This design was run with modified .lib files in place of the original ASAP7 PDK's. Gate delays, capacitances and power were changed (see the excerpt below), so these are not the results of the original ASAP7. The PDK's .lef, .gds and wire RC files are unchanged.

--- src/rtl/uart_imem_loader_pkg.sv ---
// Shared definitions for the UART boot loader: FSM encodings, the default
// frame marker, the imem base address and the checksum helper.
package uart_imem_loader_pkg;

    typedef enum logic [2:0] {
        LDR_IDLE = 3'd0,
        LDR_LEN0 = 3'd1,
        LDR_LEN1 = 3'd2,
        LDR_DATA = 3'd3,
        LDR_CSUM = 3'd4,
        LDR_RUN  = 3'd5,
        LDR_ERR  = 3'd6
    } ldr_state_t;

    localparam logic [7:0]  LDR_SYNC_BYTE = 8'hA5;

    // The loader always fills the instruction memory from byte address 0.
    localparam logic [31:0] LDR_IMEM_BASE = 32'h0000_0000;

    // Modulo-256 running sum over the data bytes of a frame.
    function automatic logic [7:0] ldr_csum_add(input logic [7:0] csum,
                                                input logic [7:0] data);
        return csum + data;
    endfunction

endpackage

--- src/rtl/uart_imem_loader_if.sv ---
// Byte-stream input and imem write port of the boot loader.
interface uart_imem_loader_if #(
    parameter int ADDR_WIDTH = 16
) ();
    logic [7:0]            rx_data;
    logic                  rx_valid;
    logic                  imem_we;
    logic [ADDR_WIDTH-1:0] imem_waddr;
    logic [31:0]           imem_wdata;

    // Loader side: consumes bytes, drives the imem write port.
    modport slave (
        input  rx_data,
        input  rx_valid,
        output imem_we,
        output imem_waddr,
        output imem_wdata
    );

    // Environment side: UART receiver feeding bytes, imem observing writes.
    modport master (
        output rx_data,
        output rx_valid,
        input  imem_we,
        input  imem_waddr,
        input  imem_wdata
    );
endinterface

--- src/rtl/uart_imem_loader_timer.sv ---
// Inter-byte idle timer: counts enabled, non-cleared cycles and flags expiry
// once the count reaches TIMEOUT_CYCLES-1.
module loader_timer #(
    parameter int TIMEOUT_CYCLES = 1000000
) (
    input  logic clk,
    input  logic rst_n,
    input  logic i_clr,
    input  logic i_en,
    output logic o_expired
);
    localparam int            CW   = (TIMEOUT_CYCLES > 1) ? $clog2(TIMEOUT_CYCLES) : 1;
    localparam logic [CW-1:0] LAST = CW'(TIMEOUT_CYCLES - 1);

    logic [CW-1:0] r_count;

    // Idle counter: held at zero while disabled or cleared, saturates at LAST.
    always_ff @(posedge clk or negedge rst_n) begin
        if (!rst_n) begin
            r_count <= {CW{1'b0}};
        end else if (i_clr || !i_en) begin
            r_count <= {CW{1'b0}};
        end else if (r_count != LAST) begin
            r_count <= r_count + CW'(1);
        end else begin
            r_count <= r_count;
        end
    end

    assign o_expired = i_en && (r_count == LAST);

endmodule

--- src/rtl/uart_imem_loader.sv ---
// Boot-time loader: frames a UART byte stream, writes little-endian words into
// imem from address 0 and releases the CPU reset once the checksum matches.
module uart_imem_loader
    import uart_imem_loader_pkg::*;
#(
    parameter int         ADDR_WIDTH     = 16,
    parameter int         MAX_WORDS      = 16384,
    parameter int         TIMEOUT_CYCLES = 1000000,
    parameter logic [7:0] SYNC_BYTE      = LDR_SYNC_BYTE
) (
    input  logic               clk,
    input  logic               rst_n,
    uart_imem_loader_if.slave  bus,
    input  logic               i_reload,
    output logic               o_cpu_rst,
    output logic               o_load_done,
    output logic               o_load_error,
    output logic [15:0]        o_words_loaded
);
    localparam logic [16:0] MAX_WORDS_W = 17'(MAX_WORDS);

    ldr_state_t            r_state;
    ldr_state_t            w_next_state;
    logic [15:0]           r_len;
    logic [7:0]            r_csum;
    logic [1:0]            r_byte_idx;
    logic [15:0]           r_word_idx;
    logic [23:0]           r_asm;        // bytes 0..2 of the word in flight
    logic [15:0]           r_words_loaded;
    logic                  r_we;
    logic [ADDR_WIDTH-1:0] r_waddr;
    logic [31:0]           r_wdata;
    logic                  r_cpu_rst;
    logic                  r_load_done;
    logic                  r_load_error;

    logic [15:0]           w_len_full;
    logic                  w_len_bad;
    logic                  w_last_byte;
    logic                  w_last_word;
    logic                  w_timeout;
    logic                  w_tmr_clr;
    logic                  w_tmr_en;

    assign w_len_full  = {bus.rx_data, r_len[7:0]};
    assign w_len_bad   = (w_len_full == 16'd0) || ({1'b0, w_len_full} > MAX_WORDS_W);
    assign w_last_byte = (r_byte_idx == 2'd3);
    assign w_last_word = (r_word_idx == (r_len - 16'd1));

    // The timer only runs while a frame is in progress; any byte or state
    // change restarts the idle window.
    assign w_tmr_en  = (r_state == LDR_LEN0) || (r_state == LDR_LEN1) ||
                       (r_state == LDR_DATA) || (r_state == LDR_CSUM);
    assign w_tmr_clr = bus.rx_valid || i_reload || (w_next_state != r_state);

    loader_timer #(
        .TIMEOUT_CYCLES(TIMEOUT_CYCLES)
    ) u_timer (
        .clk      (clk),
        .rst_n    (rst_n),
        .i_clr    (w_tmr_clr),
        .i_en     (w_tmr_en),
        .o_expired(w_timeout)
    );

    // State register.
    always_ff @(posedge clk or negedge rst_n) begin
        if (!rst_n) begin
            r_state <= LDR_IDLE;
        end else begin
            r_state <= w_next_state;
        end
    end

    // Next-state logic; a byte in the same cycle as a timeout wins.
    always_comb begin
        w_next_state = r_state;
        if (i_reload) begin
            w_next_state = LDR_IDLE;
        end else begin
            case (r_state)
                LDR_IDLE: begin
                    if (bus.rx_valid && (bus.rx_data == SYNC_BYTE)) begin
                        w_next_state = LDR_LEN0;
                    end else begin
                        w_next_state = LDR_IDLE;
                    end
                end
                LDR_LEN0: begin
                    if (bus.rx_valid) begin
                        w_next_state = LDR_LEN1;
                    end else if (w_timeout) begin
                        w_next_state = LDR_ERR;
                    end else begin
                        w_next_state = LDR_LEN0;
                    end
                end
                LDR_LEN1: begin
                    if (bus.rx_valid) begin
                        w_next_state = w_len_bad ? LDR_ERR : LDR_DATA;
                    end else if (w_timeout) begin
                        w_next_state = LDR_ERR;
                    end else begin
                        w_next_state = LDR_LEN1;
                    end
                end
                LDR_DATA: begin
                    if (bus.rx_valid && w_last_byte && w_last_word) begin
                        w_next_state = LDR_CSUM;
                    end else if (!bus.rx_valid && w_timeout) begin
                        w_next_state = LDR_ERR;
                    end else begin
                        w_next_state = LDR_DATA;
                    end
                end
                LDR_CSUM: begin
                    if (bus.rx_valid) begin
                        w_next_state = (bus.rx_data == r_csum) ? LDR_RUN : LDR_ERR;
                    end else if (w_timeout) begin
                        w_next_state = LDR_ERR;
                    end else begin
                        w_next_state = LDR_CSUM;
                    end
                end
                LDR_RUN: begin
                    w_next_state = LDR_RUN;
                end
                LDR_ERR: begin
                    if (bus.rx_valid && (bus.rx_data == SYNC_BYTE)) begin
                        w_next_state = LDR_LEN0;
                    end else begin
                        w_next_state = LDR_ERR;
                    end
                end
                default: begin
                    w_next_state = LDR_IDLE;
                end
            endcase
        end
    end

    // Datapath: length capture, word assembly, registered imem write and status.
    always_ff @(posedge clk or negedge rst_n) begin
        if (!rst_n) begin
            r_len          <= 16'd0;
            r_csum         <= 8'd0;
            r_byte_idx     <= 2'd0;
            r_word_idx     <= 16'd0;
            r_asm          <= 24'd0;
            r_words_loaded <= 16'd0;
            r_we           <= 1'b0;
            r_waddr        <= {ADDR_WIDTH{1'b0}};
            r_wdata        <= 32'd0;
            r_cpu_rst      <= 1'b1;
            r_load_done    <= 1'b0;
            r_load_error   <= 1'b0;
        end else if (i_reload) begin
            r_byte_idx   <= 2'd0;
            r_we         <= 1'b0;
            r_cpu_rst    <= 1'b1;
            r_load_done  <= 1'b0;
            r_load_error <= 1'b0;
        end else begin
            r_we <= 1'b0;
            if (bus.rx_valid) begin
                case (r_state)
                    LDR_LEN0: begin
                        r_len[7:0] <= bus.rx_data;
                    end
                    LDR_LEN1: begin
                        r_len[15:8] <= bus.rx_data;
                        if (w_next_state == LDR_DATA) begin
                            r_csum         <= 8'd0;
                            r_byte_idx     <= 2'd0;
                            r_word_idx     <= 16'd0;
                            r_words_loaded <= 16'd0;
                        end
                    end
                    LDR_DATA: begin
                        r_csum     <= ldr_csum_add(r_csum, bus.rx_data);
                        r_byte_idx <= r_byte_idx + 2'd1;
                        case (r_byte_idx)
                            2'd0: r_asm[7:0]   <= bus.rx_data;
                            2'd1: r_asm[15:8]  <= bus.rx_data;
                            2'd2: r_asm[23:16] <= bus.rx_data;
                            default: begin
                                // Write port is separate from the assembly
                                // lanes so byte 0 of the next word can land
                                // during this write cycle.
                                r_we       <= 1'b1;
                                r_waddr    <= ADDR_WIDTH'(LDR_IMEM_BASE) +
                                              ADDR_WIDTH'({r_word_idx, 2'b00});
                                r_wdata    <= {bus.rx_data, r_asm};
                                r_word_idx <= r_word_idx + 16'd1;
                                if ({1'b0, r_words_loaded} < MAX_WORDS_W) begin
                                    r_words_loaded <= r_words_loaded + 16'd1;
                                end
                            end
                        endcase
                    end
                    LDR_CSUM: begin
                        if (w_next_state == LDR_RUN) begin
                            r_cpu_rst   <= 1'b0;
                            r_load_done <= 1'b1;
                        end
                    end
                    default: begin
                    end
                endcase
            end
            if ((w_next_state == LDR_ERR) && (r_state != LDR_ERR)) begin
                r_load_error <= 1'b1;
            end else if ((r_state == LDR_ERR) && (w_next_state == LDR_LEN0)) begin
                r_load_error <= 1'b0;
            end
        end
    end

    assign bus.imem_we     = r_we;
    assign bus.imem_waddr  = r_waddr;
    assign bus.imem_wdata  = r_wdata;
    assign o_cpu_rst       = r_cpu_rst;
    assign o_load_done     = r_load_done;
    assign o_load_error    = r_load_error;
    assign o_words_loaded  = r_words_loaded;

endmodule

--- src/flat_wrapper.sv ---
// flat-port wrapper written by rule: the top's interface ports become plain ports
module uart_imem_loader_flat import uart_imem_loader_pkg::*;
#(
    parameter int         ADDR_WIDTH     = 16,
    parameter int         MAX_WORDS      = 16384,
    parameter int         TIMEOUT_CYCLES = 1000000,
    parameter logic [7:0] SYNC_BYTE      = LDR_SYNC_BYTE
)
  (clk, rst_n, i_reload, o_cpu_rst, o_load_done, o_load_error, o_words_loaded, bus_rx_data, bus_rx_valid, bus_imem_we, bus_imem_waddr, bus_imem_wdata);
  uart_imem_loader_if #(.ADDR_WIDTH(ADDR_WIDTH)) bus_i ();
  input  logic clk;
  input  logic rst_n;
  input  logic i_reload;
  output logic o_cpu_rst;
  output logic o_load_done;
  output logic o_load_error;
  output logic [15:0] o_words_loaded;
  input wire logic [$bits(bus_i.rx_data)-1:0] bus_rx_data;
  input wire logic [$bits(bus_i.rx_valid)-1:0] bus_rx_valid;
  output wire logic [$bits(bus_i.imem_we)-1:0] bus_imem_we;
  output wire logic [$bits(bus_i.imem_waddr)-1:0] bus_imem_waddr;
  output wire logic [$bits(bus_i.imem_wdata)-1:0] bus_imem_wdata;
  assign bus_i.rx_data = bus_rx_data;
  assign bus_i.rx_valid = bus_rx_valid;
  assign bus_imem_we = bus_i.imem_we;
  assign bus_imem_waddr = bus_i.imem_waddr;
  assign bus_imem_wdata = bus_i.imem_wdata;
  uart_imem_loader #(.ADDR_WIDTH(ADDR_WIDTH), .MAX_WORDS(MAX_WORDS), .TIMEOUT_CYCLES(TIMEOUT_CYCLES), .SYNC_BYTE(SYNC_BYTE)) u_core (.clk(clk), .rst_n(rst_n), .bus(bus_i), .i_reload(i_reload), .o_cpu_rst(o_cpu_rst), .o_load_done(o_load_done), .o_load_error(o_load_error), .o_words_loaded(o_words_loaded));
endmodule
--- config.mk ---
export PLATFORM = asap7
export DESIGN_NAME = uart_imem_loader_flat
export DESIGN_NICKNAME = d
export VERILOG_FILES = /design/src/rtl/uart_imem_loader_pkg.sv /design/src/rtl/uart_imem_loader_if.sv /design/src/rtl/uart_imem_loader_timer.sv /design/src/rtl/uart_imem_loader.sv /design/src/flat_wrapper.sv
export SDC_FILE = /design/constraint.sdc
export NUM_CORES = 1
export LEC_CHECK = 0
export BC_NLDM_LIB_FILES = /design/modified/asap7sc7p5t_AO_RVT_FF_nldm_211120.lib /design/modified/asap7sc7p5t_INVBUF_RVT_FF_nldm_220122.lib /design/modified/asap7sc7p5t_OA_RVT_FF_nldm_211120.lib /design/modified/asap7sc7p5t_SIMPLE_RVT_FF_nldm_211120.lib /design/modified/asap7sc7p5t_SEQ_RVT_FF_nldm_220123.lib
export BUFFER_PORTS_ARGS = -buffer_cell BUFx4_ASAP7_75t_R
export CAP_MARGIN = 5
export CORE_MARGIN = 1
export CORE_UTILIZATION = 42
export CORNER = BC
export CTS_CLUSTER_SIZE = 14
export DETAILED_ROUTE_END_ITERATION = 10
export PLACE_DENSITY_LB_ADDON = 0.05
export SLEW_MARGIN = 20
export SYNTH_ARGS = -nofsm -noshare
export SYNTH_HDL_FRONTEND = slang
export SYNTH_SLANG_ARGS = --single-unit
--- constraint.sdc ---
# times in ps, capacitances in fF
create_clock -name clk -period 803 [get_ports clk]
set_input_delay 160.6 -clock clk [delete_from_list [all_inputs] [get_ports clk]]
set_output_delay 160.6 -clock clk [all_outputs]
set_load 5 [all_outputs]
--- asap7_excerpts/config.mk ---
# Excerpt of asap7/config.mk
# A value set with ?= is a default, which the design's own settings replace.
export DONT_USE_CELLS          = *x1p*_ASAP7* *xp*_ASAP7*
export DONT_USE_CELLS          += SDF* ICG*
export PLACE_DENSITY ?= 0.60
export MIN_ROUTING_LAYER       ?= M2
export MIN_CLK_ROUTING_LAYER   ?= M4
export MAX_ROUTING_LAYER       ?= M7
--- asap7_excerpts/tech.lef ---
# Excerpt of asap7/lef/asap7_tech_1x_201209.lef
LAYER M2
  TYPE ROUTING ;
  DIRECTION HORIZONTAL ;
  WIDTH 0.018 ;
  PITCH 0.045 0.036 ;
END M2
LAYER M3
  TYPE ROUTING ;
  DIRECTION VERTICAL ;
  PITCH 0.036 ;
  WIDTH 0.018 ;
END M3
LAYER M4
  TYPE ROUTING ;
  DIRECTION HORIZONTAL ;
  PITCH 0.048 ;
  WIDTH 0.024 ;
END M4
LAYER M5
  TYPE ROUTING ;
  DIRECTION VERTICAL ;
  PITCH 0.048 ;
  WIDTH 0.024 ;
END M5
LAYER M6
  TYPE ROUTING ;
  DIRECTION HORIZONTAL ;
  PITCH 0.064 ;
  WIDTH 0.032 ;
END M6
LAYER M7
  TYPE ROUTING ;
  DIRECTION VERTICAL ;
  PITCH 0.064 ;
  WIDTH 0.032 ;
  TYPE ROUTING ;
  DIRECTION VERTICAL ;
END M7
# Excerpt of asap7/lef/asap7sc7p5t_28_R_1x_220121a.lef
SITE asap7sc7p5t
  CLASS CORE ;
  SIZE 0.054 BY 0.270 ;
END asap7sc7p5t
--- asap7_excerpts/setRC.tcl ---
# Excerpt of asap7/setRC.tcl
# kohm/um and fF/um, for estimates until the routed wires are extracted.
set_layer_rc -layer M2 -resistance 4.62311E-02 -capacitance 1.84542E-01
set_layer_rc -layer M3 -resistance 3.63251E-02 -capacitance 1.53955E-01
set_layer_rc -layer M4 -resistance 2.03083E-02 -capacitance 1.89434E-01
set_layer_rc -layer M5 -resistance 1.93005E-02 -capacitance 1.71593E-01
set_layer_rc -layer M6 -resistance 1.18619E-02 -capacitance 1.76146E-01
set_layer_rc -layer M7 -resistance 1.25311E-02 -capacitance 1.47030E-01
set_wire_rc -signal -resistance 3.23151E-02 -capacitance 1.73323E-01
set_wire_rc -clock -resistance 5.13971E-02 -capacitance 1.44549E-01
--- asap7_excerpts/modified/cells.lib ---
/* Modified .lib (not the original ASAP7 values) */
/* Excerpt of the modified library that the flow read. It holds, for a selection of cell families,
   the type with the most instances after synthesis of run 1. Some cells of the worst setup path
   after synthesis of run 1 are included. Delay tables are given for some arcs of that path, cut to
   the rows and columns near its slews and loads. Of an arc's conditions, only those that set its
   delay on the path are kept. The other tables are samples, cut to their first index points. All
   files have the units and conditions of the first. Other cells, attributes and tables are omitted.
   */
/* /design/modified/asap7sc7p5t_AO_RVT_FF_nldm_211120.lib (modified) */
library (asap7sc7p5t_AO_RVT_FF_nldm_211120) {
  delay_model : table_lookup;
  capacitive_load_unit (1,ff);
  leakage_power_unit : "1pW";
  time_unit : "1ps";
  voltage_unit : "1V";
  nom_voltage : 0.77;
  lu_table_template (delay_template_7x7_x1) {
    variable_1 : input_net_transition;
    variable_2 : total_output_net_capacitance;
  }
  power_lut_template (power_template_7x7_x1) {
    variable_1 : input_transition_time;
    variable_2 : total_output_net_capacitance;
  }
  cell (AO21x1_ASAP7_75t_R) {
    area : 0.08748;
    leakage_power () {
      value : 91.0368;
    }
    pin (Y) {
      direction : output;
      function : "(A1 * A2) + (B)";
      max_capacitance : 46.08;
      timing () {
        related_pin : "A1";
        timing_sense : positive_unate;
        timing_type : combinational;
        cell_rise (delay_template_7x7_x1) {
          index_1 ("5, 10");
          index_2 ("0.72, 1.44, 2.88");
          values ( \
            "14.5205, 17.1992, 21.9972", \
            "15.5544, 18.2375, 23.0291" \
          );
        }
      }
      internal_power () {
        related_pin : "B";
        when : "(!A1 * !A2)";
        rise_power (power_template_7x7_x1) {
          index_1 ("5, 10");
          index_2 ("0.72, 1.44");
          values ( \
            "0.102142, 0.106947", \
            "0.0972372, 0.101191" \
          );
        }
      }
    }
    pin (A1) {
      direction : input;
      capacitance : 0.731609;
    }
    pin (A2) {
      direction : input;
      capacitance : 0.748324;
    }
    pin (B) {
      direction : input;
      capacitance : 0.748666;
    }
  }
}
/* /design/modified/asap7sc7p5t_INVBUF_RVT_FF_nldm_220122.lib (modified) */
library (asap7sc7p5t_INVBUF_RVT_FF_nldm_211120) {
  lu_table_template (delay_template_7x7_x1) {
    variable_1 : input_net_transition;
    variable_2 : total_output_net_capacitance;
  }
  cell (BUFx2_ASAP7_75t_R) {
    area : 0.0729;
    leakage_power () {
      value : 108.723;
    }
    pin (Y) {
      direction : output;
      function : "A";
      max_capacitance : 92.16;
      timing () {
        related_pin : "A";
        timing_sense : positive_unate;
        timing_type : combinational;
        cell_fall (delay_template_7x7_x1) {
          index_1 ("5, 10, 20");
          index_2 ("5.76, 11.52");
          values ( \
            "32.0446, 43.4989", \
            "34.7016, 46.1525", \
            "39.8777, 51.2589" \
          );
        }
      }
    }
    pin (A) {
      direction : input;
      capacitance : 0.611665;
    }
  }
  cell (INVx1_ASAP7_75t_R) {
    area : 0.04374;
    leakage_power () {
      value : 50.5551;
    }
    pin (Y) {
      direction : output;
      function : "!A";
      max_capacitance : 46.08;
      timing () {
        related_pin : "A";
        timing_sense : negative_unate;
        timing_type : combinational;
        cell_rise (delay_template_7x7_x1) {
          index_1 ("20, 40");
          index_2 ("1.44, 2.88");
          values ( \
            "14.4433, 20.0929", \
            "19.2327, 26.8009" \
          );
        }
      }
    }
    pin (A) {
      direction : input;
      capacitance : 0.861482;
    }
  }
}
/* /design/modified/asap7sc7p5t_OA_RVT_FF_nldm_211120.lib (modified) */
library (asap7sc7p5t_OA_RVT_FF_nldm_211120) {
  lu_table_template (delay_template_7x7_x1) {
    variable_1 : input_net_transition;
    variable_2 : total_output_net_capacitance;
  }
  cell (OA21x2_ASAP7_75t_R) {
    area : 0.10206;
    leakage_power () {
      value : 139.704;
    }
    pin (Y) {
      direction : output;
      function : "(A1 * B) + (A2 * B)";
      max_capacitance : 92.16;
    }
    pin (A1) {
      direction : input;
      capacitance : 0.562705;
    }
    pin (A2) {
      direction : input;
      capacitance : 0.590126;
    }
    pin (B) {
      direction : input;
      capacitance : 0.579052;
    }
  }
  cell (OAI21x1_ASAP7_75t_R) {
    area : 0.11664;
    pin (Y) {
      direction : output;
      function : "(!A1 * !A2) + (!B)";
      max_capacitance : 46.08;
      timing () {
        related_pin : "B";
        timing_sense : negative_unate;
        timing_type : combinational;
        when : "(!A1 * A2)";
        cell_rise (delay_template_7x7_x1) {
          index_1 ("20, 40");
          index_2 ("0.72, 1.44, 2.88");
          values ( \
            "10.6631, 13.1877, 17.2034", \
            "14.0148, 17.448, 22.9256" \
          );
        }
      }
    }
    pin (A1) {
      direction : input;
      capacitance : 1.12768;
    }
    pin (A2) {
      direction : input;
      capacitance : 0.981817;
    }
    pin (B) {
      direction : input;
      capacitance : 1.25479;
    }
  }
}
/* /design/modified/asap7sc7p5t_SIMPLE_RVT_FF_nldm_211120.lib (modified) */
library (asap7sc7p5t_SIMPLE_RVT_FF_nldm_250407) {
  lu_table_template (delay_template_7x7) {
    variable_1 : input_net_transition;
    variable_2 : total_output_net_capacitance;
  }
  power_lut_template (power_template_7x7) {
    variable_1 : input_transition_time;
    variable_2 : total_output_net_capacitance;
  }
  cell (AND3x1_ASAP7_75t_R) {
    area : 0.08748;
    cell_leakage_power : 81.2477;
    leakage_power () {
      value : 81.2477;
    }
    pin (Y) {
      direction : output;
      function : "(A * B * C)";
      max_capacitance : 46.08;
      timing () {
        related_pin : "A";
        timing_sense : positive_unate;
        timing_type : combinational;
        cell_rise (delay_template_7x7) {
          index_1 ("5, 10, 20");
          index_2 ("0.72, 1.44, 2.88");
          values ( \
            "15.2327, 17.7084, 21.9358", \
            "16.4471, 18.909, 23.1298", \
            "18.8543, 21.3291, 25.5633" \
          );
        }
      }
    }
    pin (A) {
      direction : input;
      capacitance : 0.829719;
    }
    pin (B) {
      direction : input;
      capacitance : 0.777808;
    }
    pin (C) {
      direction : input;
      capacitance : 0.81968;
    }
  }
  cell (FAx1_ASAP7_75t_R) {
    area : 0.20412;
    cell_leakage_power : 245.777;
    leakage_power () {
      value : 245.777;
    }
    pin (CON) {
      direction : output;
      function : "(!A * !B) + (!A * !CI) + (!B * !CI)";
      max_capacitance : 46.08;
    }
    pin (SN) {
      direction : output;
      function : "(A * B * !CI) + (A * !B * CI) + (!A * B * CI) + (!A * !B * !CI)";
      max_capacitance : 46.08;
      timing () {
        related_pin : "CON";
        timing_sense : negative_unate;
        timing_type : combinational_fall;
        when : "(A * B * !CI)";
        cell_fall (delay_template_7x7) {
          index_1 ("20, 40, 80");
          index_2 ("0.72, 1.44");
          values ( \
            "16.932, 21.5267", \
            "21.2959, 27.4648", \
            "26.516, 34.7016" \
          );
        }
      }
    }
    pin (A) {
      direction : input;
      capacitance : 1.92068;
    }
    pin (B) {
      direction : input;
      capacitance : 2.10746;
    }
    pin (CI) {
      direction : input;
      capacitance : 1.55221;
    }
  }
  cell (NAND2x1_ASAP7_75t_R) {
    area : 0.08748;
    cell_leakage_power : 70.8321;
    leakage_power () {
      value : 70.8321;
    }
    pin (Y) {
      direction : output;
      function : "(!A) + (!B)";
      max_capacitance : 46.08;
      timing () {
        related_pin : "A";
        timing_sense : negative_unate;
        timing_type : combinational;
        cell_rise (delay_template_7x7) {
          index_1 ("5, 10");
          index_2 ("0.72, 1.44, 2.88");
          values ( \
            "9.07328, 11.4159, 15.9697", \
            "10.991, 13.3476, 17.9324" \
          );
        }
      }
      internal_power () {
        related_pin : "B";
        rise_power (power_template_7x7) {
          index_1 ("5, 10");
          index_2 ("0.72, 1.44, 2.88");
          values ( \
            "0.202014, 0.220866, 0.238116", \
            "0.184248, 0.200605, 0.21963" \
          );
        }
      }
    }
    pin (A) {
      direction : input;
      capacitance : 1.04661;
    }
    pin (B) {
      direction : input;
      capacitance : 1.04813;
    }
  }
  cell (NOR2x1_ASAP7_75t_R) {
    area : 0.08748;
    cell_leakage_power : 43.1205;
    leakage_power () {
      value : 43.1205;
    }
    pin (Y) {
      direction : output;
      function : "(!A * !B)";
      max_capacitance : 46.08;
      timing () {
        related_pin : "A";
        timing_sense : negative_unate;
        timing_type : combinational;
        cell_rise (delay_template_7x7) {
          index_1 ("5, 10");
          index_2 ("0.72, 1.44, 2.88");
          values ( \
            "11.3263, 14.4797, 20.6474", \
            "13.3608, 16.6148, 22.8134" \
          );
        }
      }
    }
    pin (A) {
      direction : input;
      capacitance : 1.28554;
    }
    pin (B) {
      direction : input;
      capacitance : 1.30294;
    }
  }
  cell (OR3x1_ASAP7_75t_R) {
    area : 0.08748;
    cell_leakage_power : 66.2541;
    leakage_power () {
      value : 66.2541;
    }
    pin (Y) {
      direction : output;
      function : "(A) + (B) + (C)";
      max_capacitance : 46.08;
      timing () {
        related_pin : "A";
        timing_sense : positive_unate;
        timing_type : combinational;
        cell_fall (delay_template_7x7) {
          index_1 ("40, 80, 160");
          index_2 ("0.72, 1.44");
          values ( \
            "46.4331, 51.0519", \
            "58.0228, 62.735", \
            "75.6077, 80.6803" \
          );
        }
      }
    }
    pin (A) {
      direction : input;
      capacitance : 0.810582;
    }
    pin (B) {
      direction : input;
      capacitance : 0.760352;
    }
    pin (C) {
      direction : input;
      capacitance : 0.801372;
    }
  }
  cell (TIEHIx1_ASAP7_75t_R) {
    area : 0.04374;
    cell_leakage_power : 0.735119;
    leakage_power () {
      value : 0.735119;
    }
    pin (H) {
      direction : output;
      function : "1";
    }
  }
  cell (XOR2x2_ASAP7_75t_R) {
    area : 0.16038;
    cell_leakage_power : 159.297;
    leakage_power () {
      value : 159.297;
    }
    pin (Y) {
      direction : output;
      function : "(A * !B) + (!A * B)";
      max_capacitance : 92.16;
      timing () {
        related_pin : "A";
        timing_sense : non_unate;
        timing_type : combinational;
        cell_rise (delay_template_7x7) {
          index_1 ("5, 10");
          index_2 ("1.44, 2.88");
          values ( \
            "32.8593, 36.5368", \
            "34.9465, 38.6299" \
          );
        }
      }
    }
    pin (A) {
      direction : input;
      capacitance : 0.906202;
    }
    pin (B) {
      direction : input;
      capacitance : 0.984383;
    }
  }
}
/* /design/modified/asap7sc7p5t_SEQ_RVT_FF_nldm_220123.lib (modified) */
library (asap7sc7p5t_SEQ_RVT_FF_nldm_220123) {
  lu_table_template (delay_template_7x7) {
    variable_1 : input_net_transition;
    variable_2 : total_output_net_capacitance;
  }
  power_lut_template (passive_power_template_7x1) {
    variable_1 : input_transition_time;
  }
  cell (DFFASRHQNx1_ASAP7_75t_R) {
    area : 0.37908;
    leakage_power () {
      value : 150.63;
    }
    pin (QN) {
      direction : output;
      function : "IQN";
      max_capacitance : 46.08;
      timing () {
        related_pin : "CLK";
        timing_sense : non_unate;
        timing_type : rising_edge;
        cell_rise (delay_template_7x7) {
          index_1 ("5, 10, 20");
          index_2 ("0.72, 1.44, 2.88");
          values ( \
            "41.7466, 45.7377, 52.3251", \
            "43.4587, 47.4611, 54.0517", \
            "46.5185, 50.5214, 57.1114" \
          );
        }
      }
    }
    pin (CLK) {
      direction : input;
      capacitance : 0.427679;
      internal_power () {
        when : "(!D * !RESETN * !SETN * !QN)";
        rise_power (passive_power_template_7x1) {
          index_1 ("5, 10");
          values ( \
            "0.44154, 0.435151" \
          );
        }
      }
    }
    pin (D) {
      direction : input;
      capacitance : 0.529915;
    }
    pin (RESETN) {
      direction : input;
      capacitance : 0.682473;
    }
    pin (SETN) {
      direction : input;
      capacitance : 0.989791;
    }
    ff (IQN,IQNN) {
      clear : "!SETN";
      clocked_on : "CLK";
      next_state : "!D";
      preset : "!RESETN";
    }
  }
}
The following results are with the modified .lib, not the original.
=== Word-level counts from Yosys, hierarchy flattened ===
Cells that the tools add are included.

* Reduce and logical (&&, ||, !) cells: 38
* Equal/unequal tests: 24
* Magnitude comparators: 2
* $add $sub $neg: 6
* Bitwise logic cells: 2
* Mux-type cells: 43

{| class="wikitable"
|+ Operators by type and width
! cell !! number
|-
| two-way mux 16 bit || 4
|-
| case mux 16 bit (2 select lines) || 2
|-
| two-way mux 20 bit || 2
|-
| adder 16 x 1 -> 16 bit (second input constant) || 2
|-
| two-way mux 3 bit || 10
|-
| case mux 3 bit (7 select lines) || 1
|-
| adder 20 x 1 -> 20 bit (second input constant) || 1
|-
| == test 20 bit (second input constant) || 1
|-
| inequality test 20 bit (second input constant) || 1
|-
| AND reduction 4 bit || 5
|-
| == test 16 bit || 1
|-
| greater-than comparator 16 x 15 -> 1 bit (second input constant) || 1
|-
| zero test 16 bit || 1
|-
| less-than comparator 16 x 15 -> 1 bit (second input constant) || 1
|-
| two-way mux 1 bit || 16
|-
| case mux 8 bit (2 select lines) || 1
|-
| subtractor 16 x 1 -> 16 bit (second input constant) || 1
|-
| == test 3 bit (second input constant) || 5
|-
| AND reduction 3 bit || 4
|-
| two-way mux 2 bit || 5
|-
| nonzero test 2 bit || 5
|-
| == test 3 x 2 -> 1 bit (second input constant) || 3
|-
| adder 8 bit || 1
|-
| == test 8 bit || 1
|-
| other kinds (20) || 40
|}

* Output and inout bits: 68
* Bits of input ports: 12
* Bits in registers: 155
* Logic and storage cells: 132

=== Depth between registers and ports, before layout ===
Gate-level depths: netlist of run 1.

* Word-level depth: 15
* Mapped depth: 13
* Mapped depth without buffers: 13

=== Cells and area by module ===
From an unflattened synthesis of run 1, not the netlist that was laid out.

* Cell total of the unflattened synthesis: 878
* Area, all modules: 122.982 um^2

{| class="wikitable"
|+ Modules (own cells, without submodules)
! module !! area an instance (um^2) !! instances !! cells each
|-
| uart_imem_loader || 108.096 || 1 || 779
|-
| loader_timer || 14.886 || 1 || 99
|}

=== Worst setup path before layout of run 1 ===
OpenSTA, ideal clock, no wires.

* Path type: input-to-reg
* Start point: in bus_rx_data[1]
* End point: reg u_core.r_csum[6]
* Path buffers: 1
* Cell stages on the path: 12
* Data required time: 785.0 ps
* Data arrival time: 591.7 ps
* Path slack: 193.2 ps
* Path through: BUFx2 -> INVx1 -> FAx1 -> FAx1 -> INVx1 -> FAx1 -> INVx1 -> FAx1 -> FAx1 -> FAx1 -> OR3x1 -> OAI21x1

* Cells in the longest elaborated chain, start to end: 9
* Elaborated cells on any way between the ends: 19
* Classes of those cells: add/sub: 1; order compare: 1; eq/ne: 4; mux: 9; reduce/logical: 4

{| class="wikitable"
|+ RTL lines
! item !! line !! source
|-
| start: declaration || flat_wrapper.sv:18 || <nowiki>input wire logic [$bits(bus_i.rx_data)-1:0] bus_rx_data;</nowiki>
|-
| greater-than comparator 16 x 15 -> 1 bit or zero test 16 bit (tied branches) || uart_imem_loader.sv:46 || <nowiki>assign w_len_bad = (w_len_full == 16'd0) || ({1'b0, w_len_full} > MAX_WORDS_W);</nowiki>
|-
| logical OR 1 bit || uart_imem_loader.sv:46 ||
|-
| two-way mux 3 bit || uart_imem_loader.sv:100 || <nowiki>w_next_state = w_len_bad ? LDR_ERR : LDR_DATA;</nowiki>
|-
| two-way mux 3 bit || uart_imem_loader.sv:99 || <nowiki>if (bus.rx_valid) begin</nowiki>
|-
| case mux 3 bit (7 select lines) || uart_imem_loader.sv:81 || <nowiki>case (r_state)</nowiki>
|-
| two-way mux 3 bit || uart_imem_loader.sv:78 || <nowiki>if (i_reload) begin</nowiki>
|-
| == test 3 x 2 -> 1 bit || uart_imem_loader.sv:172 || <nowiki>if (w_next_state == LDR_DATA) begin</nowiki>
|-
| inequality test 2 bit (no source line) || n/a ||
|-
| AND reduction 4 bit (no source line) || n/a ||
|-
| end signal: assignment || uart_imem_loader.sv:180 || <nowiki>r_csum <= ldr_csum_add(r_csum, bus.rx_data);</nowiki>
|-
| end: declaration || uart_imem_loader.sv:25 || <nowiki>logic [7:0] r_csum;</nowiki>
|}

Parallel ways exist; a longest one is shown, timed or not.
A chain may end at the register's enable or synchronous reset.

=== Worst setup path after layout of run 1 ===
* Start point: reg u_core.u_timer.r_count[1]
* End point: reg u_core.r_words_loaded[14], in the netlist u_core.o_words_loaded[14]

* Cells in the longest elaborated chain, start to end: 10
* Elaborated cells on any way between the ends: 16
* Classes of those cells: eq/ne: 3; mux: 10; reduce/logical: 3

{| class="wikitable"
|+ RTL lines
! item !! line !! source
|-
| start: declaration || uart_imem_loader_timer.sv:15 || <nowiki>logic [CW-1:0] r_count;</nowiki>
|-
| start signal: assignment || uart_imem_loader_timer.sv:20 || <nowiki>r_count <= {CW{1'b0}};</nowiki>
|-
| start signal: assignment || uart_imem_loader_timer.sv:22 || <nowiki>r_count <= {CW{1'b0}};</nowiki>
|-
| start signal: assignment || uart_imem_loader_timer.sv:24 || <nowiki>r_count <= r_count + CW'(1);</nowiki>
|-
| == test 20 bit (*) || uart_imem_loader_timer.sv:30 || <nowiki>assign o_expired = i_en && (r_count == LAST);</nowiki>
|-
| logical AND 1 bit (*) || uart_imem_loader_timer.sv:30 ||
|-
| logical AND 1 bit || uart_imem_loader.sv:110 || <nowiki>end else if (!bus.rx_valid && w_timeout) begin</nowiki>
|-
| two-way mux 3 bit || uart_imem_loader.sv:110 ||
|-
| two-way mux 3 bit || uart_imem_loader.sv:108 || <nowiki>if (bus.rx_valid && w_last_byte && w_last_word) begin</nowiki>
|-
| case mux 3 bit (7 select lines) (*) || uart_imem_loader.sv:81 ||
|-
| two-way mux 3 bit (*) || uart_imem_loader.sv:78 ||
|-
| == test 3 x 2 -> 1 bit (*) || uart_imem_loader.sv:172 ||
|-
| inequality test 2 bit (no source line) (*) || n/a ||
|-
| AND reduction 6 bit (no source line) (*) || n/a ||
|-
| end signal: assignment || uart_imem_loader.sv:196 || <nowiki>r_words_loaded <= r_words_loaded + 16'd1;</nowiki>
|-
| end: declaration || uart_imem_loader.sv:29 || <nowiki>logic [15:0] r_words_loaded;</nowiki>
|}

Mark *: on every way between the ends. The rest lies on a longest branch, timed or not.

=== Cells and area after synthesis of run 1, for the excerpt's cell types ===
{| class="wikitable"
|+ Instances and area
! cell !! number !! area of all instances (um^2)
|-
| DFFASRHQNx1 || 155 || 58.757
|-
| INVx1 || 127 || 5.555
|-
| AO21x1 || 78 || 6.823
|-
| NAND2x1 || 68 || 5.949
|-
| OA21x2 || 53 || 5.409
|-
| BUFx2 || 53 || 3.864
|-
| AND3x1 || 43 || 3.762
|-
| NOR2x1 || 41 || 3.587
|-
| OR3x1 || 34 || 2.974
|-
| OAI21x1 || 19 || 2.216
|-
| XOR2x2 || 17 || 2.726
|-
| FAx1 || 6 || 1.225
|-
| TIEHIx1 || 1 || 0.044
|-
| types not in the excerpt (25) || 172 || 20.048
|-
| all cells || 867 || 122.939
|}

=== Worst setup path after synthesis of run 1, arc by arc ===
OpenSTA, ideal clock, no wires.

* Path type: input-to-reg
* Input arrival: 160.6 ps

{| class="wikitable"
|+ Arcs
! cell !! arc !! edges !! input slew (ps) !! fanout !! load (fF) !! cell delay (ps)
|-
| BUFx2 || A->Y || fall->fall || 0.0 || 10 || 8.33 || 34.5
|-
| INVx1 || A->Y || fall->rise || 38.7 || 1 || 1.92 || 21.4
|-
| FAx1 || A->CON || rise->fall || 26.2 || 1 || 2.11 || 32.7
|-
| FAx1 || B->CON || fall->rise || 52.6 || 1 || 0.86 || 42.7
|-
| INVx1 || A->Y || rise->fall || 54.0 || 1 || 2.11 || 21.5
|-
| FAx1 || B->CON || fall->rise || 27.2 || 1 || 0.86 || 33.8
|-
| INVx1 || A->Y || rise->fall || 44.8 || 1 || 2.11 || 20.2
|-
| FAx1 || B->CON || fall->rise || 25.2 || 1 || 2.10 || 43.5
|-
| FAx1 || B->CON || rise->fall || 63.0 || 1 || 2.11 || 49.4
|-
| FAx1 || B->CON || fall->rise || 61.5 || 1 || 0.98 || 46.6
|-
| FAx1 || CON->SN || rise->fall || 59.0 || 1 || 0.81 || 24.7
|-
| OR3x1 || A->Y || fall->fall || 40.7 || 1 || 1.25 || 50.1
|-
| OAI21x1 || B->Y || fall->rise || 21.0 || 1 || 0.53 || 10.2
|}

* Data arrival time: 591.7 ps
* Data required time: 785.0 ps
* Path slack: 193.2 ps

The following results are with the modified .lib, not the original.
==> metrics.yaml, run 1 <==
outcome: "completed"
path_cells: "OR5x1, OR2x4, NOR3x1, AOI211x1, OR4x1, NAND3x1, OR5x1, OAI21x1"
grt_usage_pct: 8.25
start_util_pct: 42.4
via_count: 8240
die_w_um: 19.1
cts_tree: "done"
cts_made_buffers: 17
synth.distinct_cells: 38
skew_ps: 7.55
fin_tns_setup_ps: 0
rows: 63
ctsResizeCount: 0
area_growth_pct: 16.6
ys_ff_latch: 155
cp_max_fo: 17
ant_nets: 0
grt_pass1_vias: 7429
power_density_nw_per_um2: 6280
cp.arrival_ps: 650
holdBufCountCts: 0
power.total_mw: 0.900
vias_per_cell: 6.82
hpwl_mm: 1.69
final_cell_mix: "DFFASRHQNx1, TIEHIx1, INVx1"
dr.pass1.iters: 4
port_buffers: 77
setup_viol: 0
drv_slew: 0
cp_common_cell: "OR5x1"
hold_class: "register to register"
route.detailed.drc: 0
dominantRegCellSynth: "DFFASRHQNx1"
synthArstFlopShare_pct: 100
vdd_ir_drop_max_v: 0.00229
nets: 1088
place_area_sq_um: 138
worstPathRequired_ps: 907
clk_pin_slew_ps: 22
start_kind: "register"
worstSetupEndpointType: "register"
hold-worst-slack_ps: 46.2
rsz0062_at_grt: "false"
tightest_slew_ps: 193
p_leak_nw: 85.2
grt_overflow: 0
final_util_pct: 49.4
cts_setup_buffers: 0
min_period_ps: 547
grt_max_degree: 65
crit_type: "register to register"
max_stage_delay_ps: 86
cts_root_buffer: "BUFx4"
ys_warn_count: 1
slew-limit-headroom_pct: 39.8
avgSynthCellArea_sq_um: 0.142
die_area_sq_um: 365
clock_latency_ps: 113
diodes: 0
postSynthCellCount: 867
slowest_stage: "OR4x1"
drive_above_1_share_pct: 24.6
dieHeight_um: 19.1
h-tree-depth: 4
maxCapViolCount: 0
gp_congestion: 0.566
synth_area_sq_um: 123
seq_area_frac_synth_pct: 47.8
ioPinCount: 80
hold_violations: 0
finalCritPeriodShare_pct: 68.1
grt_pass1_wl_mm: 3.85
reg2reg_slack_ps: 256
wl_per_cell_um: 2.01
stdcell_area_sq_um: 143
totalWireLength_mm: 2.43
cts.sinks: 155
clk_path_buf_depth: 2
fmax_mhz: 1830
drtIter0Drc: 260
core_sq_um: 290
[where the power goes]
group | total (mW) | internal, mW | switching (mW)
sequential | 0.365 | 0.323 | 0.0413
combinational | 0.203 | 0.0990 | 0.104
clock | 0.332 | 0.209 | 0.123
[flip-flops by register name, indices dropped and copies added, names as in the netlist, 2 cells and up]
| register | cells |
|---|---|
| u_core.bus.imem_wdata | 32 |
| u_core.r_asm | 24 |
| u_core.u_timer.r_count | 20 |
| u_core.o_words_loaded | 16 |
| u_core.r_len | 16 |
| u_core.r_word_idx | 16 |
| u_core.bus.imem_waddr | 14 |
| u_core.r_csum | 8 |
| u_core.r_state | 3 |
| u_core.r_byte_idx | 2 |
[kinds of logic after synthesis]
kind of cell / share of synthesized area [%]
AND/OR/NAND/NOR: 22.7
other: 0.0712
flip-flops: 47.8
buffers and inverters: 7.66
XOR/XNOR: 4.31
AO/OA/AOI/OAI: 16.5
adder cells (fa/ha/maj): 0.996
[final cells by class]
cell class	instances	area, sq um
fillers	1606	147
inverters	127	5.57
clock buffers	19	4.24
multi-input cells	530	54.7
well taps	126	3.67
flip-flops and latches	155	58.8
clock inverters	13	1.06
repair buffers	82	8.47
tie cells	157	6.87
[synthesized netlist by cell type, types with 7 or more instances]
| library cell | instances | share of area, % |
|---|---|---|
| AND2x2 | 39 | 2.8 |
| AND3x1 | 43 | 3.1 |
| AND4x1 | 20 | 1.7 |
| AO21x1 | 78 | 5.6 |
| AO221x1 | 10 | 1.2 |
| AOI21x1 | 16 | 1.5 |
| BUFx2 | 53 | 3.1 |
| DFFASRHQNx1 | 155 | 48 |
| INVx1 | 127 | 4.5 |
| NAND2x1 | 68 | 4.8 |
| NAND3x1 | 7 | 0.91 |
| NOR2x1 | 41 | 2.9 |
| OA21x2 | 53 | 4.4 |
| OAI21x1 | 19 | 1.8 |
| OR2x2 | 12 | 0.85 |
| OR3x1 | 34 | 2.4 |
| OR4x1 | 9 | 0.75 |
| OR5x1 | 8 | 0.76 |
| XNOR2x2 | 16 | 2.1 |
| XOR2x2 | 17 | 2.2 |
[path summary, 6_finish.rpt]
| check | from | endpoint | cells after the start |
|---|---|---|---|
| max reg2reg | u_core.u_timer.r_count[1] | u_core.o_words_loaded[14] | 8 |
| min | u_core.o_cpu_rst | u_core.o_cpu_rst | 1 |
| min in group asynchronous | rst_n | u_core.r_asm[13] | 1 |
| min reg2reg | u_core.o_cpu_rst | u_core.o_cpu_rst | 1 |
| max in group asynchronous | rst_n | u_core.o_words_loaded[2] | 2 |
| max | u_core.u_timer.r_count[1] | u_core.o_words_loaded[14] | 8 |
[worst max-delay path, delay by kind of cell, from the launching register on]
family	cells	cell delay (ps)
AOI/OAI and AO/OA	2	53
and+or+nand+nor	6	417
DFF	1	62
[metrics by stage]
stage                     setup WS, ps  instances
after floorplan                    193       1022
after global placement             174       1177
after detailed placement           168       1177
after CTS                          259       1209
after global routing               239       1209
final                              256       1209
[layer usage]
layer,vias up,wire [um],track usage (%)
M1,3100,-,-
M2,4739,1030,20.2
M3,347,1190,16.2
M4,54,164,2.25
M5,0,42,1.90
M6,0,0,0
M7,-,0,0
Note: power is estimated with default switching activity, not from simulation.
==> inputs of run 2 (changes only) <==
Clock period 803 ps to 500 ps, I/O delays scaled along.
The following results are with the modified .lib, not the original.
==> run 2 against run 1 <==
Effect of this change: largest power group unchanged; die area unchanged; non-clock buffer count grew 31; worst setup slack worse by 240 ps.
==> metrics.yaml, run 2 (synthesis results as in run 1) <==
num-fill-cells: 1609
ant_nets: 0
rsz0062_at_grt: "false"
path_cells: "OR5x1, OR5x1, OR3x2, OR3x2, OR4x2, OR3x1, XNOR2x2, NOR2x2"
largest_reg_flops: 32
r2r_cells: 8
critPathTopFamily: "simple AND/OR/NAND/NOR gates"
port_buffers: 77
min_period_ps: 486
seqCellArea_sq_um: 58.8
skew_ps: 7.19
drtIter0Drc: 263
holdPathEnd: "u_core.r_state[0]"
nets: 1119
vdd_ir_drop_max_v: 0.00339
crit_path_start: "u_core.u_timer.r_count[2]"
wl_per_cell_um: 1.92
hold-worst-slack_ps: 14.4
totalWireLength_mm: 2.38
stdcell_area_sq_um: 146
grt_pass1_vias: 7552
max_stage_delay_ps: 69
die_area_sq_um: 365
place_area_sq_um: 141
grt_overflow: 0
via_count: 8291
cts.sinks: 155
grt_max_degree: 55
stdcell_count: 1240
cts_root_buffer: "BUFx4"
start_kind: "register"
holdBufCountCts: 0
fin_ws_ps: 14.2
final_util_pct: 50.3
clk_pin_slew_ps: 22
grt_pass1_wl_mm: 3.83
cts_tree: "done"
p_leak_nw: 90.0
dr.pass1.iters: 4
vias_per_cell: 6.69
reg2reg_slack_ps: 14
ioPinCount: 80
worstSetupEndpointType: "register"
power.total_mw: 1.45
cts_setup_buffers: 0
drive_above_1_share_pct: 26.7
drv_slew: 0
core_sq_um: 290
grt_usage_pct: 8.15
worst-path-buf-inv: 0
rows: 63
setup_viol: 0
diodes: 0
reg2reg_from: "u_core.u_timer.r_count[2]"
slew-limit-headroom_pct: 46.6
fmax_mhz: 2060
hold_path.startpoint: "i_reload"
die_w_um: 19.1
hold_class: "primary input to register"
cp.arrival_ps: 580
dpl.cell_count: 1208
pre_cts_ws_ps: -12.4
clock_latency_ps: 112
clk_path_buf_depth: 2
route.detailed.drc: 0
multi_input_area_sq_um: 54.7
slowest_stage: "OR5x1"
gp_congestion: 0.547
maxCapViolCount: 0
finalCritPeriodShare_pct: 97.2
final_cell_mix: "DFFASRHQNx1, TIEHIx1, INVx1"
tightest_slew_ps: 171
whs_path_depth: 2
crit_type: "register to register"
power_density_nw_per_um2: 9950
worstPathRequired_ps: 594
ctsResizeCount: 0
dieHeight_um: 19.1
cp_max_fo: 4
outcome: "completed"
fin_tns_setup_ps: 0
timing.rr.end: "u_core.u_timer.r_count[18]"
area_growth_pct: 18.9
hold_violations: 0
h-tree-depth: 4
hpwl_mm: 1.73
cts_made_buffers: 17
start_util_pct: 42.4
==> run 2: cell types whose count changed in the layout (fill, tap and decap cells not counted), sizes merged <==
| cell | before | now |
|---|---|---|
| BUF | 101 | 134 |
| INV | 140 | 138 |
==> run 2: metal layers <==
metal / GRT usage [%] / wire [um] / share of wire (%)
M3: 16.2 / 1160 / 49
M6: 0 / 0 / 0
M7: 0 / 0 / 0
M5: 1.79 / 44 / 1.8
M4: 2.04 / 157 / 6.6
M2: 19.9 / 1020 / 43
==> run 2: where the power goes <==
| group | switching, mW | internal [mW] |
|---|---|---|
| Clock | 0.187 | 0.345 |
| Sequential | 0.0660 | 0.519 |
| Combinational | 0.169 | 0.169 |
==> run 2: how the worst max path moves through the flow <==
stage               depth (start not counted)                    endpoint  slack, ps
floorplan                                   8  u_core.u_timer.r_count[18]        -10
global placement                           12            u_core.r_csum[6]         -9
detailed placement                         12            u_core.r_csum[6]        -12
CTS                                         9  u_core.u_timer.r_count[19]          9
global route                                9  u_core.u_timer.r_count[19]        0.3
finish                                      8  u_core.u_timer.r_count[18]         14
==> run 2: cell type report <==
type / count / share of cell area (%)
Clock buffer: 21 / 3.06
Clock inverter: 11 / 0.559
Inverter: 127 / 3.81
Multi-Input combinational cell: 530 / 37.4
Sequential cell: 155 / 40.2
Tap cell: 126 / 2.51
Tie cell: 157 / 4.70
Timing Repair Buffer: 113 / 7.73
==> inputs of run 3 (changes only) <==
Settings changed: CORE_ASPECT_RATIO set to 1.25.
The following results are with the modified .lib, not the original.
==> run 3 against run 2 <==
Effect of this change: clock-buffer cell count up 1; core utilization rose by 0.66 points; combinational power is essentially flat; wire length rose by 2.5%; clock power up 6.4%; hold slack worse by 3.8 ps; critical endpoint unchanged; highest routed layer unchanged.
==> metrics.yaml, run 3 (synthesis results as in run 1) <==
outcome: "completed"
worstSetupEndpointType: "register"
reg2reg_slack_ps: 17
r2r_cells: 8
skew_ps: 7.35
use_m4_pct: 2.26
grt_use_m3_pct: 16.9
route.detailed.drc: 0
hold_violations: 0
grt_pass1_vias: 7566
m2_usage_pct: 19.3
worstPathRequired_ps: 595
cts_root_buffer: "BUFx4"
ant_nets: 0
slowest_stage: "OR5x1"
drtIter0Drc: 185
grt_pass1_wl_mm: 3.90
final_cell_mix: "DFFASRHQNx1, TIEHIx1, INVx1"
gp_congestion: 0.551
cts_setup_buffers: 0
grt_max_degree: 53
vdd_ir_drop_max_v: 0.00335
rows: 70
timing.rr.end: "u_core.u_timer.r_count[18]"
p_leak_nw: 90.3
fin_tns_setup_ps: 0
totalWireLength_mm: 2.44
crit_path_start: "u_core.u_timer.r_count[3]"
holdBufCountCts: 0
clk_path_buf_depth: 2
cp_num_cells: 8
ioPinCount: 80
port_buffers: 77
nets: 1118
cts_made_buffers: 17
largest_reg_flops: 32
hold_class: "primary input to async pin"
path_cells: "OR5x1, OR5x1, OR3x2, OR3x2, OR4x2, OR3x1, XNOR2x2, NOR2x2"
slew-limit-headroom_pct: 48.1
clk_pin_slew_ps: 22
maxCapViolCount: 0
cts_tree: "done"
fmax_mhz: 2070
wl_per_cell_um: 1.95
crit_end: "u_core.u_timer.r_count[18]"
area_growth_pct: 19.4
start_kind: "register"
hpwl_mm: 1.74
stdcell_count: 1253
multi_input_area_sq_um: 54.7
finalCritPeriodShare_pct: 96.6
clock_latency_ps: 113
die_w_um: 17.3
rsz0062_at_grt: "false"
drv_slew: 0
dpl.cell_count: 1221
cp_max_fo: 4
seqCellArea_sq_um: 58.8
dieHeight_um: 21.1
num-fill-cells: 1604
die_area_sq_um: 366
core_sq_um: 288
grt_usage_pct: 8.28
max_stage_delay_ps: 83
via_count: 8410
cts.sinks: 155
min_period_ps: 483
dr.pass1.iters: 4
busiest_layer: "M2"
tightest_slew_ps: 166
setup_viol: 0
crit_type: "register to register"
reg2reg_from: "u_core.u_timer.r_count[3]"
start_util_pct: 42.7
worst-path-buf-inv: 0
ctsResizeCount: 0
drive_above_1_share_pct: 26.5
vias_per_cell: 6.71
cp.arrival_ps: 578
diodes: 0
grt_overflow: 0
h-tree-depth: 4
power_density_nw_per_um2: 10100
critPathTopFamily: "simple AND/OR/NAND/NOR gates"
## run 3: cell types whose count changed in the layout (fill, tap and decap cells not counted), sizes merged
cell and change:
INV -1
## run 3: worst register-to-register path, stage delays in order (launching register included)
cell,delay [ps]
DFFASRHQNx1,56
OR5x1,84
OR5x1,74
OR3x2,51
OR3x2,48
OR4x2,57
OR3x1,48
XNOR2x2,36
NOR2x2,12
## run 3: layer usage
layer  routed length, um  part of all wire, %  vias up
M2                   991                   41     4878
M7                     0                    0        -
M1                     -                    -     3159
M5                    43                  1.8        0
M6                     0                    0        0
M3                  1240                   51      317
M4                   162                  6.6       56
## run 3: area by class of cell
type,count,share of cell area [%]
clock buffers,22,3.35
clock inverters,10,0.497
inverters,127,3.79
multi-input cells,530,37.3
flip-flops and latches,155,40.0
well taps,140,2.78
tie cells,157,4.68
repair buffers,112,7.60
## run 3: power breakdown
| group | total (mW) | internal, mW | switching, mW |
|---|---|---|---|
| combinational | 0.339 | 0.169 | 0.169 |
| clock | 0.565 | 0.378 | 0.187 |
| sequential | 0.585 | 0.519 | 0.0656 |
| total | 1.49 | 1.07 | 0.422 |
## run 3: worst min path at each step
stage / startpoint / to / cells after the start
after global placement: u_core.o_cpu_rst / u_core.o_cpu_rst / 1
after detailed placement: u_core.o_cpu_rst / u_core.o_cpu_rst / 1
final: rst_n / u_core.bus.imem_wdata[31] / 1
after CTS: i_reload / u_core.r_state[0] / 2
after global routing: i_reload / u_core.r_state[0] / 2
after floorplan: u_core.o_cpu_rst / u_core.o_cpu_rst / 1
## run 3: through the flow
step | total power [mW] | setup slack, ps | cell area, sq um | hold slack, ps | util (%)
4_1_cts | 1.50 | 15.3 | 147 | 6.98 | 51.0
5_1_grt | 1.53 | 4.14 | 147 | 4.68 | 51.0
2_1_floorplan | 0.883 | -9.67 | 130 | 44.3 | -
6_report | 1.49 | 16.8 | 147 | 10.6 | 51.0
3_3_place_gp | 0.937 | -6.85 | 141 | 46.2 | 49.0
3_5_place_dp | 0.939 | -8.62 | 141 | 46.3 | 49.0
